<file path="src/rtl/wave_generator_if.sv">
// +----------------------------------------------------------------------------+
// | wave_generator_if : control/status bundle for wave_generator                |
// | Optional pose_edge/neg_edge present when WAVE_GEN_EDGE_FLAGS_EN is defined. |
// | Revision: 1.0                                                               |
// +----------------------------------------------------------------------------+
`default_nettype none

interface wave_generator_if #(
   parameter int CNT_W = 8
);
   logic             start;
   logic             stop;
   logic [CNT_W-1:0] high_cycles;
   logic [CNT_W-1:0] low_cycles;
   logic [CNT_W-1:0] num_pulses;
   logic             clock_signal;
   logic             busy;
   logic             done;
   logic [CNT_W-1:0] pulse_count;
`ifdef WAVE_GEN_EDGE_FLAGS_EN
   logic             pose_edge;
   logic             neg_edge;

   modport master (
      output start, stop, high_cycles, low_cycles, num_pulses,
      input  clock_signal, busy, done, pulse_count, pose_edge, neg_edge
   );
   modport slave (
      input  start, stop, high_cycles, low_cycles, num_pulses,
      output clock_signal, busy, done, pulse_count, pose_edge, neg_edge
   );
`else
   modport master (
      output start, stop, high_cycles, low_cycles, num_pulses,
      input  clock_signal, busy, done, pulse_count
   );
   modport slave (
      input  start, stop, high_cycles, low_cycles, num_pulses,
      output clock_signal, busy, done, pulse_count
   );
`endif
endinterface

`default_nettype wire

</file>
<file path="src/rtl/wave_generator.sv">
// +----------------------------------------------------------------------------+
// | wave_generator : programmable high/low pulse-train generator (IDLE/HIGH/LOW)|
// | Macro WAVE_GEN_EDGE_FLAGS_EN adds registered pose_edge/neg_edge outputs.    |
// | Revision: 1.0                                                               |
// +----------------------------------------------------------------------------+
`default_nettype none

module wave_generator #(
   parameter int CNT_W = 8
) (
   input wire logic        clk,
   input wire logic        resetn,
   wave_generator_if.slave bus
);

   localparam logic [1:0]       c_IDLE = 2'd0;
   localparam logic [1:0]       c_HIGH = 2'd1;
   localparam logic [1:0]       c_LOW  = 2'd2;
   localparam logic [CNT_W-1:0] c_ZERO = '0;
   localparam logic [CNT_W-1:0] c_ONE  = 1;

   logic [1:0]       r_state;
   logic [1:0]       w_next_state;
   logic [CNT_W-1:0] r_high;
   logic [CNT_W-1:0] r_low;
   logic [CNT_W-1:0] r_num;
   logic [CNT_W-1:0] r_remain;
   logic [CNT_W-1:0] r_count;
   logic             r_stop_pending;
   logic             r_clock_signal;
   logic             r_busy;
   logic             r_done;

   logic [CNT_W-1:0] w_in_high_eff;
   logic [CNT_W-1:0] w_high_eff;
   logic [CNT_W-1:0] w_low_eff;
   logic [CNT_W-1:0] w_count_inc;
   logic             w_phase_end;
   logic             w_seq_end;
   logic             w_clk_sig;
   logic             w_busy;
   logic             w_done;

   // Zero-length phases are clamped to one cycle.
   assign w_in_high_eff = (bus.high_cycles == c_ZERO) ? c_ONE : bus.high_cycles;
   assign w_high_eff    = (r_high == c_ZERO) ? c_ONE : r_high;
   assign w_low_eff     = (r_low  == c_ZERO) ? c_ONE : r_low;
   assign w_count_inc   = r_count + c_ONE;
   assign w_phase_end   = (r_remain == c_ZERO);
   assign w_seq_end     = ((r_num != c_ZERO) && (w_count_inc == r_num))
                          || r_stop_pending || bus.stop;

   always_ff @(posedge clk or negedge resetn) begin
      if (!resetn) begin
         r_state <= c_IDLE;
      end else begin
         r_state <= w_next_state;
      end
   end

   always_comb begin
      w_next_state = r_state;
      case (r_state)
         c_IDLE: if (bus.start)  w_next_state = c_HIGH;
         c_HIGH: if (w_phase_end) w_next_state = c_LOW;
         c_LOW:  if (w_phase_end) w_next_state = w_seq_end ? c_IDLE : c_HIGH;
         default: w_next_state = c_IDLE;
      endcase
   end

   // done fires in the first IDLE cycle following any busy cycle.
   always_comb begin
      w_clk_sig = (r_state == c_HIGH);
      w_busy    = (r_state != c_IDLE);
      w_done    = (r_state == c_IDLE) && r_busy;
   end

   always_ff @(posedge clk or negedge resetn) begin
      if (!resetn) begin
         r_high         <= c_ZERO;
         r_low          <= c_ZERO;
         r_num          <= c_ZERO;
         r_remain       <= c_ZERO;
         r_count        <= c_ZERO;
         r_stop_pending <= 1'b0;
      end else begin
         case (r_state)
            c_IDLE: begin
               r_stop_pending <= 1'b0;
               if (bus.start) begin
                  r_high   <= bus.high_cycles;
                  r_low    <= bus.low_cycles;
                  r_num    <= bus.num_pulses;
                  r_count  <= c_ZERO;
                  r_remain <= w_in_high_eff - c_ONE;
               end
            end
            c_HIGH: begin
               if (bus.stop) r_stop_pending <= 1'b1;
               r_remain <= w_phase_end ? (w_low_eff - c_ONE) : (r_remain - c_ONE);
            end
            c_LOW: begin
               if (w_phase_end) begin
                  r_count  <= w_count_inc;
                  r_remain <= w_high_eff - c_ONE;
               end else begin
                  r_remain <= r_remain - c_ONE;
               end
               if (w_phase_end && w_seq_end) begin
                  r_stop_pending <= 1'b0;
               end else if (bus.stop) begin
                  r_stop_pending <= 1'b1;
               end
            end
            default: r_stop_pending <= 1'b0;
         endcase
      end
   end

   always_ff @(posedge clk or negedge resetn) begin
      if (!resetn) begin
         r_clock_signal <= 1'b0;
         r_busy         <= 1'b0;
         r_done         <= 1'b0;
      end else begin
         r_clock_signal <= w_clk_sig;
         r_busy         <= w_busy;
         r_done         <= w_done;
      end
   end

   assign bus.clock_signal = r_clock_signal;
   assign bus.busy         = r_busy;
   assign bus.done         = r_done;
   assign bus.pulse_count  = r_count;

`ifdef WAVE_GEN_EDGE_FLAGS_EN
   logic r_pose_edge;
   logic r_neg_edge;

   always_ff @(posedge clk or negedge resetn) begin
      if (!resetn) begin
         r_pose_edge <= 1'b0;
         r_neg_edge  <= 1'b0;
      end else begin
         r_pose_edge <= w_clk_sig & ~r_clock_signal;
         r_neg_edge  <= ~w_clk_sig & r_clock_signal;
      end
   end

   assign bus.pose_edge = r_pose_edge;
   assign bus.neg_edge  = r_neg_edge;
`endif

endmodule

`default_nettype wire
</file>
<file path="src/flat_wrapper.sv">
// flat-port wrapper written by rule: the top's interface ports become plain ports
module wave_generator_flat 
#(
   parameter int CNT_W = 8
)
  (clk, resetn, bus_start, bus_stop, bus_high_cycles, bus_low_cycles, bus_num_pulses, bus_clock_signal, bus_busy, bus_done, bus_pulse_count);
  wave_generator_if #(.CNT_W(CNT_W)) bus_i ();
  input wire logic clk;
  input wire logic resetn;
  input wire logic [$bits(bus_i.start)-1:0] bus_start;
  input wire logic [$bits(bus_i.stop)-1:0] bus_stop;
  input wire logic [$bits(bus_i.high_cycles)-1:0] bus_high_cycles;
  input wire logic [$bits(bus_i.low_cycles)-1:0] bus_low_cycles;
  input wire logic [$bits(bus_i.num_pulses)-1:0] bus_num_pulses;
  output wire logic [$bits(bus_i.clock_signal)-1:0] bus_clock_signal;
  output wire logic [$bits(bus_i.busy)-1:0] bus_busy;
  output wire logic [$bits(bus_i.done)-1:0] bus_done;
  output wire logic [$bits(bus_i.pulse_count)-1:0] bus_pulse_count;
  assign bus_i.start = bus_start;
  assign bus_i.stop = bus_stop;
  assign bus_i.high_cycles = bus_high_cycles;
  assign bus_i.low_cycles = bus_low_cycles;
  assign bus_i.num_pulses = bus_num_pulses;
  assign bus_clock_signal = bus_i.clock_signal;
  assign bus_busy = bus_i.busy;
  assign bus_done = bus_i.done;
  assign bus_pulse_count = bus_i.pulse_count;
  wave_generator #(.CNT_W(CNT_W)) u_core (.clk(clk), .resetn(resetn), .bus(bus_i));
endmodule
</file>
<file path="config.mk">
export PLATFORM = ihp-sg13g2
export DESIGN_NAME = wave_generator_flat
export DESIGN_NICKNAME = d
export VERILOG_FILES = /design/src/rtl/wave_generator_if.sv /design/src/rtl/wave_generator.sv /design/src/flat_wrapper.sv
export SDC_FILE = /design/constraint.sdc
export NUM_CORES = 1
export LEC_CHECK = 0
export ABC_AREA = 1
export BUFFER_PORTS_ARGS = -buffer_cell sg13g2_buf_1
export CORE_MARGIN = 20
export CORE_UTILIZATION = 45
export CTS_CLUSTER_DIAMETER = 80
export DETAILED_ROUTE_END_ITERATION = 8
export GPL_ROUTABILITY_DRIVEN = 1
export PLACE_DENSITY = 0.69
export SLEW_MARGIN = 5
export SYNTH_ARGS = -nofsm -noshare
export SYNTH_HDL_FRONTEND = slang
export SYNTH_SLANG_ARGS = --single-unit
</file>
<file path="constraint.sdc">
create_clock -name clk -period 1.9 [get_ports clk]
set_input_delay 0.285 -clock clk [delete_from_list [all_inputs] [get_ports clk]]
set_output_delay 0.285 -clock clk [all_outputs]
set_load 0.05 [all_outputs]
</file>
Word level (Yosys, flattened, before mapping)
Index checks and enable logic that the tools add are counted.
{"block": "totals", "in_bits": 28, "wordCells": 57, "out_inout_bits": 11, "reg_bits": 46}
{"block": "op_classes", "reduce_logical": 18, "muxes": 18, "n_eq_ne": 6, "n_addsub": 5}
{"op": "$mux 8", "count": 8}
{"op": "$logic_not 8->1", "count": 4}
{"op": "$sub 8x1->8 const B", "count": 4}
{"op": "$pmux 8 s3", "count": 1}
{"op": "$pmux 8 s2", "count": 1}
{"op": "$add 8x1->8 const B", "count": 1}
{"op": "$eq 8x8->1", "count": 1}
{"op": "$reduce_bool 8->1", "count": 1}
{"op": "$mux 2", "count": 3}
{"op": "$pmux 2 s3", "count": 1}
{"op": "$reduce_and 3->1", "count": 2}
{"op": "$ne 2x1->1 const B", "count": 2}
{"op": "$reduce_and 2->1", "count": 2}
{"op": "$reduce_bool 2->1", "count": 2}
{"op": "$logic_and 1x1->1", "count": 3}
{"op": "$mux 1", "count": 3}
{"op": "$reduce_bool 3->1", "count": 1}
{"op": "$eq 2x1->1 const B", "count": 1}
{"op": "$eq 2x2->1 const B", "count": 1}
{"op": "$logic_not 2->1", "count": 1}
{"op": "$logic_or 1x1->1", "count": 2}
{"op": "$ne 2x2->1 const B", "count": 1}
{"op": "$pmux 1 s2", "count": 1}

Longest topological paths before layout
Gate-level depths: netlist of the first run.
{"block": "logic_depth", "ltp_word": 8, "mapped_depth": 13, "mapped_depth_nobuf": 13}

Least setup slack after synthesis of the first run
OpenSTA, ideal clock, no wires.
{"block": "synth_path", "kind": "reg-to-reg", "start": "register u_core.r_count[0], in the netlist u_core.bus.pulse_count[0]", "end": "register u_core.r_state[0]", "period_less_slack_ps": 1371, "arrival_time_ps": 1252, "path_stages_with_launch": 14, "path_buffers": 0, "setup_ps": 119, "path_slack_ps": 529, "required_ps": 1781, "cell_sequence": "dfrbpq_1 > nand3_1 > nor3_1 > nand2_1 > nand2_1 > nand2_1 > nand2_1 > nand2_1 > nor2b_1 > nand3_1 > nand2_1 > nand2_1 > nand2_1 > nand2_1"}
{"block": "synth_between", "elab_chain_cells": 8}
{"item": "start, declared", "line_no": "wave_generator.sv:28", "text": "logic [CNT_W-1:0] r_count;"}
{"item": "start signal, assigned", "line_no": "wave_generator.sv:84", "text": "r_count <= c_ZERO;"}
{"item": "start signal, assigned", "line_no": "wave_generator.sv:94", "text": "r_count <= c_ZERO;"}
{"item": "start signal, assigned", "line_no": "wave_generator.sv:104", "text": "r_count <= w_count_inc;"}
{"item": "$add 8x1->8", "line_no": "wave_generator.sv:48", "text": "assign w_count_inc = r_count + c_ONE;"}
{"item": "$eq 8x8->1", "line_no": "wave_generator.sv:50", "text": "assign w_seq_end = ((r_num != c_ZERO) && (w_count_inc == r_num))"}
{"item": "$logic_and 1x1->1", "line_no": "wave_generator.sv:50"}
{"item": "$logic_or 1x1->1 (2 in series)", "line_no": "wave_generator.sv:51", "text": "|| r_stop_pending || bus.stop;"}
{"item": "$mux 1", "line_no": "wave_generator.sv:66", "text": "c_LOW: if (w_phase_end) w_next_state = w_seq_end ? c_IDLE : c_HIGH;"}
{"item": "$mux 2", "line_no": "wave_generator.sv:66"}
{"item": "$pmux 2 s3", "line_no": "wave_generator.sv:63", "text": "case (r_state)"}
{"item": "end signal, assigned", "line_no": "wave_generator.sv:55", "text": "r_state <= c_IDLE;"}
{"item": "end signal, assigned", "line_no": "wave_generator.sv:57", "text": "r_state <= w_next_state;"}
{"item": "end, declared", "line_no": "wave_generator.sv:22", "text": "logic [1:0] r_state;"}
No other way between the ends. The select of a mux whose other input is x is not followed.
A chain may end at the register's enable or synchronous reset.

Final worst setup path of the first run
{"block": "layout_path", "start": "register u_core.r_remain[0]", "end": "register u_core.r_count[3], in the netlist u_core.bus.pulse_count[3]"}
{"block": "layout_between", "elab_chain_cells": 3}
{"item": "start, declared", "line_no": "wave_generator.sv:27", "text": "logic [CNT_W-1:0] r_remain;"}
{"item": "start signal, assigned", "line_no": "wave_generator.sv:83", "text": "r_remain <= c_ZERO;"}
{"item": "start signal, assigned", "line_no": "wave_generator.sv:95", "text": "r_remain <= w_in_high_eff - c_ONE;"}
{"item": "start signal, assigned", "line_no": "wave_generator.sv:100", "text": "r_remain <= w_phase_end ? (w_low_eff - c_ONE) : (r_remain - c_ONE);"}
{"item": "$logic_not 8->1", "line_no": "wave_generator.sv:49", "text": "assign w_phase_end = (r_remain == c_ZERO);"}
{"item": "$ne 2x1->1 (no source line)"}
{"item": "$reduce_and 3->1 (no source line)"}
No other way between the ends.

==> results of run 1 <==
[logic make-up (layout without fill, tap and decap cells)]
logic type | count (synthesis) | count (layout) | synth area share
XOR/XNOR | 11 | 11 | 0.0330
multiplexers | 9 | 9 | 0.0337
AO/OA/AOI/OAI | 60 | 60 | 0.116
AND/OR/NAND/NOR | 170 | 170 | 0.286
flip-flops | 46 | 46 | 0.466
buffers and inverters | 53 | 111 | 0.0660
[registers in the layout (all words and copies together), names as in the netlist]
| signal | count |
|---|---|
| u_core.bus.busy | 1 |
| u_core.r_state | 2 |
| u_core.bus.pulse_count | 8 |
| u_core.r_stop_pending | 1 |
| u_core.r_num | 8 |
| u_core.r_low | 8 |
| u_core.r_remain | 8 |
| u_core.r_high | 8 |
| u_core.bus.clock_signal | 1 |
| u_core.bus.done | 1 |
[power groups by stage]
stage / clock [mW] / combinational (mW) / sequential [mW]
2_1_floorplan: 0 / 0.711 / 2.08
3_3_place_gp: 0 / 0.999 / 2.05
3_5_place_dp: 0 / 1.01 / 2.06
4_1_cts: 0.405 / 1.02 / 2.04
5_1_grt: 0.436 / 1.14 / 2.07
6_report: 0.393 / 1.02 / 2.04
[path summary, 6_finish.rpt]
check	cells past startpoint	start	end	slack, ps
worst max-delay path	10	u_core.r_remain[0]$_DFFE_PN0P_	u_core.bus.pulse_count[3]$_DFFE_PN0P_	260
worst min-delay path	3	bus_low_cycles[1]	u_core.r_low[1]$_DFFE_PN0P_	220
worst max register to register	10	u_core.r_remain[0]$_DFFE_PN0P_	u_core.bus.pulse_count[3]$_DFFE_PN0P_	260
worst min register to register	1	u_core.bus.busy$_DFF_PN0_	u_core.bus.done$_DFF_PN0_	280
max in group asynchronous	3	resetn	u_core.r_high[7]$_DFFE_PN0P_	990
min in group asynchronous	1	resetn	u_core.r_num[4]$_DFFE_PN0P_	380
[stage by stage]
| stage | instances | power, mW | hold WS [ps] | utilization | instance area [µm²] |
|---|---|---|---|---|---|
| floorplan | 349 | 2.80 | 268 | - | 4840 |
| global placement | 396 | 3.05 | 263 | 0.510 | 5170 |
| detailed placement | 396 | 3.07 | 267 | 0.510 | 5170 |
| CTS | 407 | 3.47 | 208 | 0.524 | 5310 |
| global route | 407 | 3.65 | 200 | 0.524 | 5310 |
| finish | 407 | 3.45 | 216 | 0.524 | 5310 |
[cell usage in the layout, fill, tap and decap left out]
cell type and count:
sg13g2_nor2_2 3, sg13g2_nand4_1 6, sg13g2_nor3_2 1, sg13g2_inv_1 48, sg13g2_o21ai_1 18, sg13g2_buf_1 49, sg13g2_nor2_1 43, sg13g2_a21o_1 2
sg13g2_nand3_1 18, sg13g2_and3_1 1, sg13g2_buf_2 4, sg13g2_mux2_1 9, sg13g2_xor2_1 3, sg13g2_inv_2 1, sg13g2_nor3_1 9, sg13g2_xnor2_1 8
sg13g2_nand2b_1 3, sg13g2_nand2_1 72, sg13g2_a21oi_1 34, sg13g2_nand2_2 3, sg13g2_buf_4 9, sg13g2_dfrbpq_1 46, sg13g2_nand2b_2 1, sg13g2_nand3b_1 3
sg13g2_nor2b_1 7, sg13g2_a22oi_1 6
[per-layer routing]
metal	GRT usage	vias to the layer above	routed length, µm
Metal1	-	1290	-
Metal4	0	3	143
Metal3	0.107	28	4240
Metal2	0.144	1076	4420
Metal5	0	-	10
[area by class of cell]
cell class	instances	area [µm²]	area share
Timing Repair Buffer	53	392	0.0738
Multi-Input combinational cell	250	2270	0.427
Clock inverter	2	10.9	0.00205
Clock buffer	9	131	0.0246
Inverter	47	258	0.0485
Sequential cell	46	2250	0.424
[worst register-to-register path, delay by kind of cell (launching register included)]
family	cells	stage delay, ps
flops	1	220
simple gates	8	1060
compound gates	1	60
buf+inv	1	170
==> metrics list, run 1 <==
* Number of setup buffers added after CTS: 0
- The internal power of the cells totals 2.44 mW.
* Worst Path Class, Setup: flip-flop to flip-flop
- Commonest register cell after synthesis: sg13g2_dfrbpq_1
- Across all setup checks in the final design, the least slack found is 257 ps.
* Switching power: slightly above 1 mW
- The final layout contains about 440 nets.
- Synthesis-to-finish area growth: 9.75%
- The congestion estimate from routability-driven global placement came to 0.499.
- Of the cells placed in the final design, the portion with a size suffix greater than 1 is 0.0541.
* Worst vdd ir: 7090 µV
* Most frequent cell after synthesis: sg13g2_nand2_1
* Final critical delay including setup and external delays: about 1600 ps
- Num tapcells: 0
- For the worst setup path, the data arrival time is between 1500 and 2000 ps.
* Combined global-route utilization of all metal layers: 0.0619
- Final clock period utilization by the worst path: 0.865
* Yosys warns: 1
- Flop pwr share: 0.592
- Together, buffers and inverters on the worst path number 1.
- Sorting the synthesized cells by area gives the leading types as sg13g2_dfrbpq_1 (47%), sg13g2_nand2_1 (11%), sg13g2_nor2_1 (6.4%).
- CTS root buf: sg13g2_buf_4
* Flop and latch count out of synthesis: 46
* Post-Syn Nets: 377
- Initial Utilization: 0.477
* Vias in the first global route: ~2500
- Relative slew margins: 0.902
- The number of max-slew violations in the final report came to 0.
* Total setup violations reported at the end of the flow: 0
* Floorplan row count: 26
- Initial antenna violation count: 0
* Clock tree from TritonCTS: built
* Die extent in y: ~140 µm
* Worst Max-Slew Pin Slew: 245 ps
- Detail-routed net length per standard cell: 21.7 µm
* RSZ-0062 raised after global routing: no
* Commonest cells in the netlist: sg13g2_nand2_1 (72), sg13g2_dfrbpq_1 (46), sg13g2_inv_1 (46), sg13g2_nor2_1 (43), sg13g2_a21oi_1 (34)
- The number of hold buffers added after CTS was 0.
* Post-synthesis instance total: 349
- Diode count: 0
- Drt first-iter violations: 96
* Setup Total Neg Slack: 0 ps
- Total of fill cells in the finished design: 618
- Relative contribution of the clock network to total power: 0.114
* Pin count of the biggest net entering global routing: 9
- The signal on the critical path passes through nor3_2 > nand3_1 > nor2_2 > nand2b_2 > nor2_2 > nand2_2 > nand2_2 > buf_1 > nand4_1 > o21ai_1.
* I/O pin total: 39
- Leakage component of the power: 318 nW
- Sum of overflow across all layers after global routing: 0
- Among all stages on the critical path, the largest delay is contributed by sg13g2_dfrbpq_1.
- For this run, the register share of the synthesized area comes to 0.466.
* Cell type contributing the most total cell area after synthesis: sg13g2_dfrbpq_1
- After synthesis, the netlist uses 26 different library cells.
* Data required time of the critical path: 2000 ps
- Share of the synthesized area in the top cell type: 0.466
* Number of buffers on the longest clock path: 2
- Global-route wire length before repair: 14300 µm
- Summing every instance area after synthesis gives 4840 µm².
- Worst-skew pair later-pin latency: ~230 ps
- The number of endpoints with negative hold slack in the final report came to 0.
* Residual DRC: 0
* Router iterations before antenna repair: 4
- In this run the worst hold path is classified as input port to flip-flop.
- Across all layers, the routed design uses 2397 vias.
* Detailed placer's ending HPWL: 7250 µm
* Outcome: complete, no violations
* Worst-path clk slew: 50 ps
- Peak per-stage delay on the critical path: 220 ps
- Number of buffers added on ports: 38
* Max-cap violations: 0
- Combinational Power Share: 0.295
- The number of max-fanout violations in the final report was 0.
* Syn_area_per_cell: 13.9 µm²
- Count of nets left with antenna violations after detail routing: 0
* FMAX: 609 MHz
- Power density of the placed cells: 650 nW/µm²
- Post-place setup slack: 319 ps
- In this run, CTS created clock tree buffers numbering 9.
- Gates resized during post-CTS repair numbered 0.
- Of the total power, the share spent switching nets is 0.293.
- H-tree levels: 3
* Die Width: roughly 140 µm
* Crit-path max FO: 8
* CP Capture Type: flip-flop
- The final layout contains routed wiring with a total length of 8810 µm.
- Mean number of vias per cell: 5.89
* Final clock skew: 9.14 ps
* Core area: between 10000 and 15000 µm²
- Broken down by cell family, the worst path's largest delay share belongs to simple AND/OR/NAND/NOR gates.
- The die covers 20700 µm².
* CTS sink cnt: 46
- The worst setup path is launched from a flip-flop.
Note: power is estimated with default switching activity, not from simulation.
==> run 2, diff against run 1 <==
Settings changed: BUFFER_PORTS_ARGS -buffer_cell sg13g2_buf_1 to -buffer_cell sg13g2_buf_2.
==> run 2 against run 1 <==
  * Setup slack gained 24 ps
  * Non-clock buffer count up 2
  * Critical path type unchanged
  * Combinational power is essentially flat
  * Sequential share of layout area shrank 0.60 points
  * Largest power group unchanged
  * Register-to-register slack gained 20 ps
  * Die area unchanged
  * Clock power is essentially flat
  * Via count decreased by 1.2%
  * Final area increased by 1.4%
==> metrics list, run 2 (synthesis results as in run 1) <==
- Outcome: complete, no violations (unchanged).
- Leakage component of the power: 318 nW (about the same)
* Worst Path Class, Setup: flip-flop to flip-flop (unchanged)
- Class of the tightest hold or removal check: input port to flip-flop (unchanged)
- The worst hold endpoint was u_core.r_low[1]$_DFFE_PN0P_ (unchanged).
- The cell at the root of the clock tree is sg13g2_buf_4 (unchanged).
- The overall die area came to 20700 µm² (unchanged).
* Die Width: 144 µm (unchanged)
* Floorplan row count: 26 (unchanged)
* Router iterations before antenna repair: 4 (unchanged)
- Critical Path Start Type: flip-flop (unchanged)
* Initial Utilization: 0.477 (unchanged)
- Sum of overflow across all layers after global routing: 0 (unchanged)
- The post-CTS resize count came to 0 (unchanged).
- Total setup violations reported at the end of the flow: 0 (unchanged)
- Mean number of vias per cell: 5.79 (was 5.89)
* Design internal power: 2.46 mW (was 2.44 mW)
* Final instance area: 5390 µm² (was 5310 µm²)
* Total length of routed wires: 8970 µm (was 8810 µm)
- H-tree levels: 3 (unchanged)
- Top library cells by usage in the layout, fill and taps aside: sg13g2_nand2_1 (72), sg13g2_inv_1 (48), sg13g2_dfrbpq_1 (46) (was sg13g2_nand2_1 (72), sg13g2_buf_1 (49), sg13g2_inv_1 (48))
- The first-pass GRT wire length is 14300 µm (about the same).
- The number of endpoints with negative hold slack in the final report came to 0 (unchanged).
* Clock tree from TritonCTS: built (unchanged)
* Detail-routed net length per standard cell: 21.9 µm (was 21.7 µm)
- The number of cells traversed by the worst hold path came to 3 (unchanged).
- Register-to-Register Path Depth: 10 (unchanged)
* Final clock period utilization by the worst path: 0.852 (was 0.865)
* I/O pin total: 39 (unchanged)
- Total of fill cells in the finished design: 592 (was 618)
- The proportion of power drawn by flip-flops and latches is 0.586 (was 0.592).
* Worst-skew pair later-pin latency: 240 ps (was 230 ps)
- The net switching fraction of the power was 0.293 (about the same).
- Power density of the placed cells: 645 nW/µm² (was 650 nW/µm²)
- CTS hold repair buffers: 0 (unchanged)
* Relative slew margins: 0.881 (was 0.902)
* Arrival @ worst endpoint: 1720 ps (was 1740 ps)
- Detailed placer's ending HPWL: 7320 µm (was 7250 µm)
- The growth of design area from synthesis to finish came to 11.3% (was 9.75%).
- Initial antenna violation count: 0 (unchanged)
- Routability cong.: 0.493 (was 0.499)
* Number of clock buffers inserted by TritonCTS: 9 (unchanged)
* Metal2 layer wirelength in the final routing: 4540 µm (was 4420 µm)
* Max-slew violation count: 0 (unchanged)
- The area of the core came to 10100 µm² (unchanged).
* Final critical delay including setup and external delays: 1620 ps (was 1640 ps)
* RSZ-0062 raised after global routing: no (unchanged)
- The most common library cell in the layout ignoring fill and taps is sg13g2_nand2_1 (unchanged).
- The total length of routed Metal3 wires came to 4320 µm (was 4240 µm).
- Reg-to-reg startpoint: u_core.r_remain[1]$_DFFE_PN0P_ (was u_core.r_remain[0]$_DFFE_PN0P_)
* Number of setup buffers added after CTS: 0 (unchanged)
- The standard cell area after detailed placement came to 5250 µm² (was 5170 µm²).
- The source of the worst hold timing path was bus_low_cycles[1] (unchanged).
- Data required time of the critical path: 2010 ps (was 2000 ps)
* Worst vdd ir: 6520 µV (was 7090 µV)
- The count of antenna diodes in the layout was 0 (unchanged).
- Combinational Power Share: 0.301 (was 0.295)
- Crit-path max FO: 8 (unchanged)
- CTS sink cnt: 46 (unchanged)
- Drt first-iter violations: 97 (was 96)
- Combined global-route utilization of all metal layers: 0.0631 (was 0.0619)
* Setup Total Neg Slack: 0 ps (unchanged)
* Multi-input combinational cell area: 2270 µm² (unchanged)
- Vias in the first global route: 2432 (was 2519)
- The deepest clock path buffer count came to 2 (unchanged).
* FF-to-FF setup slack: 280 ps (was 260 ps)
- The number of nets with antenna violations after routing is 0 (unchanged).
- Max-cap violations: 0 (unchanged)
- Pin count of the biggest net entering global routing: 9 (unchanged)
* Detail Route Metal4 WL: 118 µm (was 143 µm)
* Sequential cell area: 2250 µm² (unchanged)
- The die extent in y is 144 µm (unchanged).
- The transition time at the pin with the least slew margin was 298 ps (was 245 ps).
- Num tapcells: 0 (unchanged)
- Relative contribution of the clock network to total power: 0.113 (was 0.114)
- The clock-pin slew on the worst setup and hold paths was 50 ps (about the same).
* Number of buffers added on ports: 38 (unchanged)
* Final clock skew: 8.27 ps (was 9.14 ps)
* Max-fanout violation count: 0 (unchanged)
* FMAX: 618 MHz (was 609 MHz)
- Final-stage net count: 437 (was 435)
- The remaining design rule violation count was 0 (unchanged).
* Switching power: 1.02 mW (was 1.01 mW)
- The total number of vias is 2369 (was 2397).
* Capture point of the worst reg-to-reg path: u_core.bus.pulse_count[3]$_DFFE_PN0P_ (unchanged)
- The type of element capturing the critical path was a flip-flop (unchanged).
- The fraction of layout cells with a size suffix above 1 was 0.137 (was 0.0541).
## run 2: cell types whose count changed in the layout (fill, tap and decap cells not counted), sizes merged
| cell | before | now |
|---|---|---|
| buf | 62 | 64 |
## run 2: power groups by stage
| stage | logic (mW) | clock network [mW] | registers (mW) |
|---|---|---|---|
| 3_5_place_dp | 1.04 | 0 | 2.06 |
| 6_report | 1.05 | 0.392 | 2.04 |
| 3_3_place_gp | 1.02 | 0 | 2.05 |
| 4_1_cts | 1.04 | 0.401 | 2.04 |
| 5_1_grt | 1.16 | 0.436 | 2.07 |
| 2_1_floorplan | 0.711 | 0 | 2.08 |
## run 2: cell type report
class,count,share of cell area
multi-input combinational,250,0.421
sequential,46,0.418
timing repair buffer,55,0.0869
inverter,47,0.0478
clock buffer,9,0.0242
clock inverter,2,0.00202
## run 2: worst max path at each step
stage | from | to | slack, ps | depth (start not counted)
final | u_core.r_remain[1]$_DFFE_PN0P_ | u_core.bus.pulse_count[3]$_DFFE_PN0P_ | 280 | 10
after global routing | u_core.r_remain[1]$_DFFE_PN0P_ | u_core.bus.pulse_count[5]$_DFFE_PN0P_ | 170 | 10
after CTS | u_core.r_remain[1]$_DFFE_PN0P_ | u_core.bus.pulse_count[3]$_DFFE_PN0P_ | 310 | 10
after detailed placement | u_core.r_remain[1]$_DFFE_PN0P_ | u_core.bus.pulse_count[3]$_DFFE_PN0P_ | 330 | 10
after global placement | bus_high_cycles[1] | u_core.r_remain[3]$_DFFE_PN0P_ | 400 | 13
after floorplan | u_core.bus.pulse_count[0]$_DFFE_PN0P_ | u_core.r_state[0]$_DFFE_PN0P_ | 530 | 13
## run 2: critical path, cell delays in order (launching register included)
cell and delay, ps:
sg13g2_dfrbpq_1 210, sg13g2_nor3_2 170, sg13g2_nand3_1 190, sg13g2_nor2_2 100
sg13g2_nand2b_2 80, sg13g2_nor2_2 130, sg13g2_nand2_2 170, sg13g2_nand2_2 110
sg13g2_buf_1 170, sg13g2_nand4_1 120, sg13g2_o21ai_1 50
## run 2: stage by stage
step                 util  std cells  power, mW  hold WS (ps)  worst slack, ps
floorplan               -        349       2.80           268              529
global placement    0.517        398       3.06           264              402
detailed placement  0.517        398       3.09           269              331
CTS                 0.531        409       3.48           215              314
global route        0.531        409       3.66           209              175
finish              0.531        409       3.48           225              281
## run 2: layer usage
layer | part of all wire | GRT usage
Metal4 | 0.013 | 0
Metal3 | 0.48 | 0.109
Metal5 | 0 | 0
Metal2 | 0.51 | 0.147
==> run 3, diff against run 2 <==
Settings changed: PLACE_DENSITY 0.69 to 0.71.
Clock period 1.9 ns to 1.45 ns, I/O delays scaled along.
==> run 3 against run 2 <==
  * First-iteration DRC count grew 32%
  * Total power is 31% higher
  * Clock power grew 28%
  * Sequential power increased by 30%
  * Register-to-register slack lost 180 ps
  * Cell count increased by 2.9%
  * Clock-buffer cell count unchanged
  * Sequential share of layout area fell by 0.89 points
  * Hold slack got worse by 62 ps
  * Die area did not move
  * Clock skew fell by 0.83 ps
  * Combinational power up 33%
  * Critical path type unchanged
  * Critical endpoint is now u_core.bus.pulse_count[1]$_DFFE_PN0P_
  * Highest routed layer is now Metal5
==> metrics list, run 3 (synthesis results as in run 1) <==
- Outcome: complete, no violations (unchanged)
- Top library cells by usage in the layout, fill and taps aside: sg13g2_nand2_1 (72), sg13g2_inv_1 (47), sg13g2_dfrbpq_1 (45) (was sg13g2_nand2_1 (72), sg13g2_inv_1 (48), sg13g2_dfrbpq_1 (46)).
- The worst ir drop on vdd came to 7150 µV (was 6520 µV).
- Detailed placer's ending HPWL: 7460 µm (was 7320 µm)
* CTS sink cnt: 46 (unchanged)
- The final non-filler cell total came to 421 (was 409).
* Power density of the placed cells: 828 nW/µm² (was 645 nW/µm²)
- The kind of launch point of the worst setup path was a flip-flop (unchanged).
- Switching power: 1.32 mW (was 1.02 mW)
- The total number of vias is 2400 (was 2369).
- Design internal power: 3.24 mW (was 2.46 mW)
- Worst-skew pair later-pin latency: 230 ps (was 240 ps)
- Number of buffers on the longest clock path: 2 (unchanged)
* FMAX: 742 MHz (was 618 MHz)
- Worst-path clk slew: 50 ps (about the same)
* Instance count after placement with tap cells included: 409 (was 398)
- Setup Total Neg Slack: 0 ps (unchanged)
- The summed area of non-filler cells in the final layout is 5510 µm² (was 5390 µm²).
* Relative slew margins: 0.904 (was 0.881)
- The final standard cell utilization of the core is 0.543 (was 0.531).
- Sum of overflow across all layers after global routing: 0 (unchanged)
- Final critical delay including setup and external delays: 1350 ps (was 1620 ps)
- The site row count came to 26 (unchanged).
* CTS root buf: sg13g2_buf_4 (unchanged)
- The area of the core came to 10100 µm² (unchanged).
- I/O pin total: 39 (unchanged)
- Clock tree from TritonCTS: built (unchanged)
- Leakage component of the power: 303 nW (was 318 nW)
* CP Capture Type: flip-flop (unchanged)
* Data required time of the critical path: 1560 ps (was 2010 ps)
- Leading cell type in the layout, fill and taps excluded: sg13g2_nand2_1 (unchanged)
- The number of antenna violations at the first check in global routing came to 0 (unchanged).
* Total die area: 20700 µm² (unchanged)
- The top fanout value on the critical path came to 8 (unchanged).
* Worst Max-Slew Pin Slew: 241 ps (was 298 ps)
- The number of max-slew violations in the final report was 0 (unchanged).
* Global-route wire length before repair: 14700 µm (was 14300 µm)
- Drt first-iter violations: 128 (was 97)
- CTS hold repair buffers: 0 (unchanged)
- The total clock buffers created by CTS is 9 (unchanged).
- Class of the tightest hold or removal check: input port to flip-flop (unchanged)
- Count of nets left with antenna violations after detail routing: 0 (unchanged)
* Setup crit start: u_core.r_remain[1]$_DFFE_PN0P_ (unchanged)
* Final-stage net count: 449 (was 437)
* RSZ-0062 raised after global routing: no (unchanged)
- The tap cell count is 0 (unchanged).
- Routability cong.: 0.521 (was 0.493)
- The proportion of power drawn by flip-flops and latches was 0.582 (was 0.586).
* Max-cap violations: 0 (unchanged)
- Vias in the first global route: 2489 (was 2432)
- Router iterations before antenna repair: 4 (unchanged)
- The fraction of layout cells with a size suffix above 1 was 0.154 (was 0.137).
- Final clock period utilization by the worst path: 0.930 (was 0.852)
- Synthesis-to-finish area growth: 13.8% (was 11.3%)
- Final clock skew: 7.43 ps (was 8.27 ps)
* Final count of hold timing violations: 0 (unchanged)
* Mean number of vias per cell: 5.70 (was 5.79)
- Detail-routed net length per standard cell: 21.8 µm (was 21.9 µm)
* Initial Utilization: 0.477 (unchanged)
* Reg-to-reg startpoint: u_core.r_remain[1]$_DFFE_PN0P_ (unchanged)
* Diode count: 0 (unchanged)
* Total placed instance area: 5330 µm² (was 5250 µm²)
- The number of max-fanout violations in the final report is 0 (unchanged).
- The remaining design rule violation count was 0 (unchanged).
* Final total power: 4.56 mW (was 3.48 mW)
- The global routing usage summed across all routing layers was 0.0644 (was 0.0631).
* Die Width: 144 µm (unchanged)
- The count of H-tree levels built during CTS was 3 (unchanged).
* Switching portion of total power: 0.289 (was 0.293)
- Worst hold start: bus_low_cycles[1] (unchanged)
- The pin count of the biggest net entering global routing is 9 (unchanged).
- Arrival @ worst endpoint: 1450 ps (was 1720 ps)
* Worst Path Class, Setup: flip-flop to flip-flop (unchanged)
- Number of buffers added on ports: 38 (unchanged)
- The die extent in y is 144 µm (unchanged).
- Relative contribution of the clock network to total power: 0.110 (was 0.113)
* Total length of routed wires: 9160 µm (was 8970 µm)
* Total setup violations reported at the end of the flow: 0 (unchanged)
* Combinational Power Share: 0.308 (was 0.301)
run 3: per-stage QoR:
stage               setup WS [ps]  hold WS [ps]
finish                        102           163
global route                 2.52           150
CTS                          23.9           153
detailed placement           41.2           274
global placement             77.8           264
floorplan                    78.7           268
run 3: final timing paths:
path | endpoint | slack [ps] | depth (start not counted)
min in group asynchronous | u_core.r_low[7]$_DFFE_PN0P_ | 230 | 1
worst min register to register | u_core.bus.done$_DFF_PN0_ | 290 | 1
worst max register to register | u_core.bus.pulse_count[1]$_DFFE_PN0P_ | 100 | 10
worst min-delay path | u_core.r_low[1]$_DFFE_PN0P_ | 160 | 3
worst max-delay path | u_core.bus.pulse_count[1]$_DFFE_PN0P_ | 100 | 10
max in group asynchronous | u_core.r_high[3]$_DFFE_PN0P_ | 790 | 3
run 3: area by class of cell:
type	instances	area, µm²
clock buffers	9	131
clock inverters	2	10.9
fillers	635	4630
inverters	47	259
multi-input cells	250	2290
flip-flops and latches	46	2260
repair buffers	67	568
run 3: layer usage:
layer	up-vias	track usage	wire, µm
Metal1	1310	-	-
Metal2	1056	0.152	4570
Metal3	32	0.110	4340
Metal4	2	0	238
Metal5	-	0	14
run 3: critical path: stages (launching register included):
cell and delay, ps:
sg13g2_dfrbpq_1 210, sg13g2_nor3_2 110, sg13g2_nand3_1 130, sg13g2_nor2_2 90
sg13g2_nand2b_2 70, sg13g2_nor2_2 130, sg13g2_nand2_2 120, sg13g2_nand2_2 110
sg13g2_buf_1 110, sg13g2_nand3b_1 90, sg13g2_o21ai_1 40
run 3: power by group through the flow:
stage	Clock, mW	Sequential [mW]	Combinational (mW)
after floorplan	0	2.73	0.932
after global placement	0	2.67	1.37
after detailed placement	0	2.68	1.40
after CTS	0.518	2.66	1.40
after global routing	0.563	2.70	1.58
final	0.500	2.66	1.40
run 3: timing repair:
action                                  4_1_cts  5_1_grt
gates resized for setup                       0        5
endpoints found under the setup margin        0        3
setup buffers                                 0        1
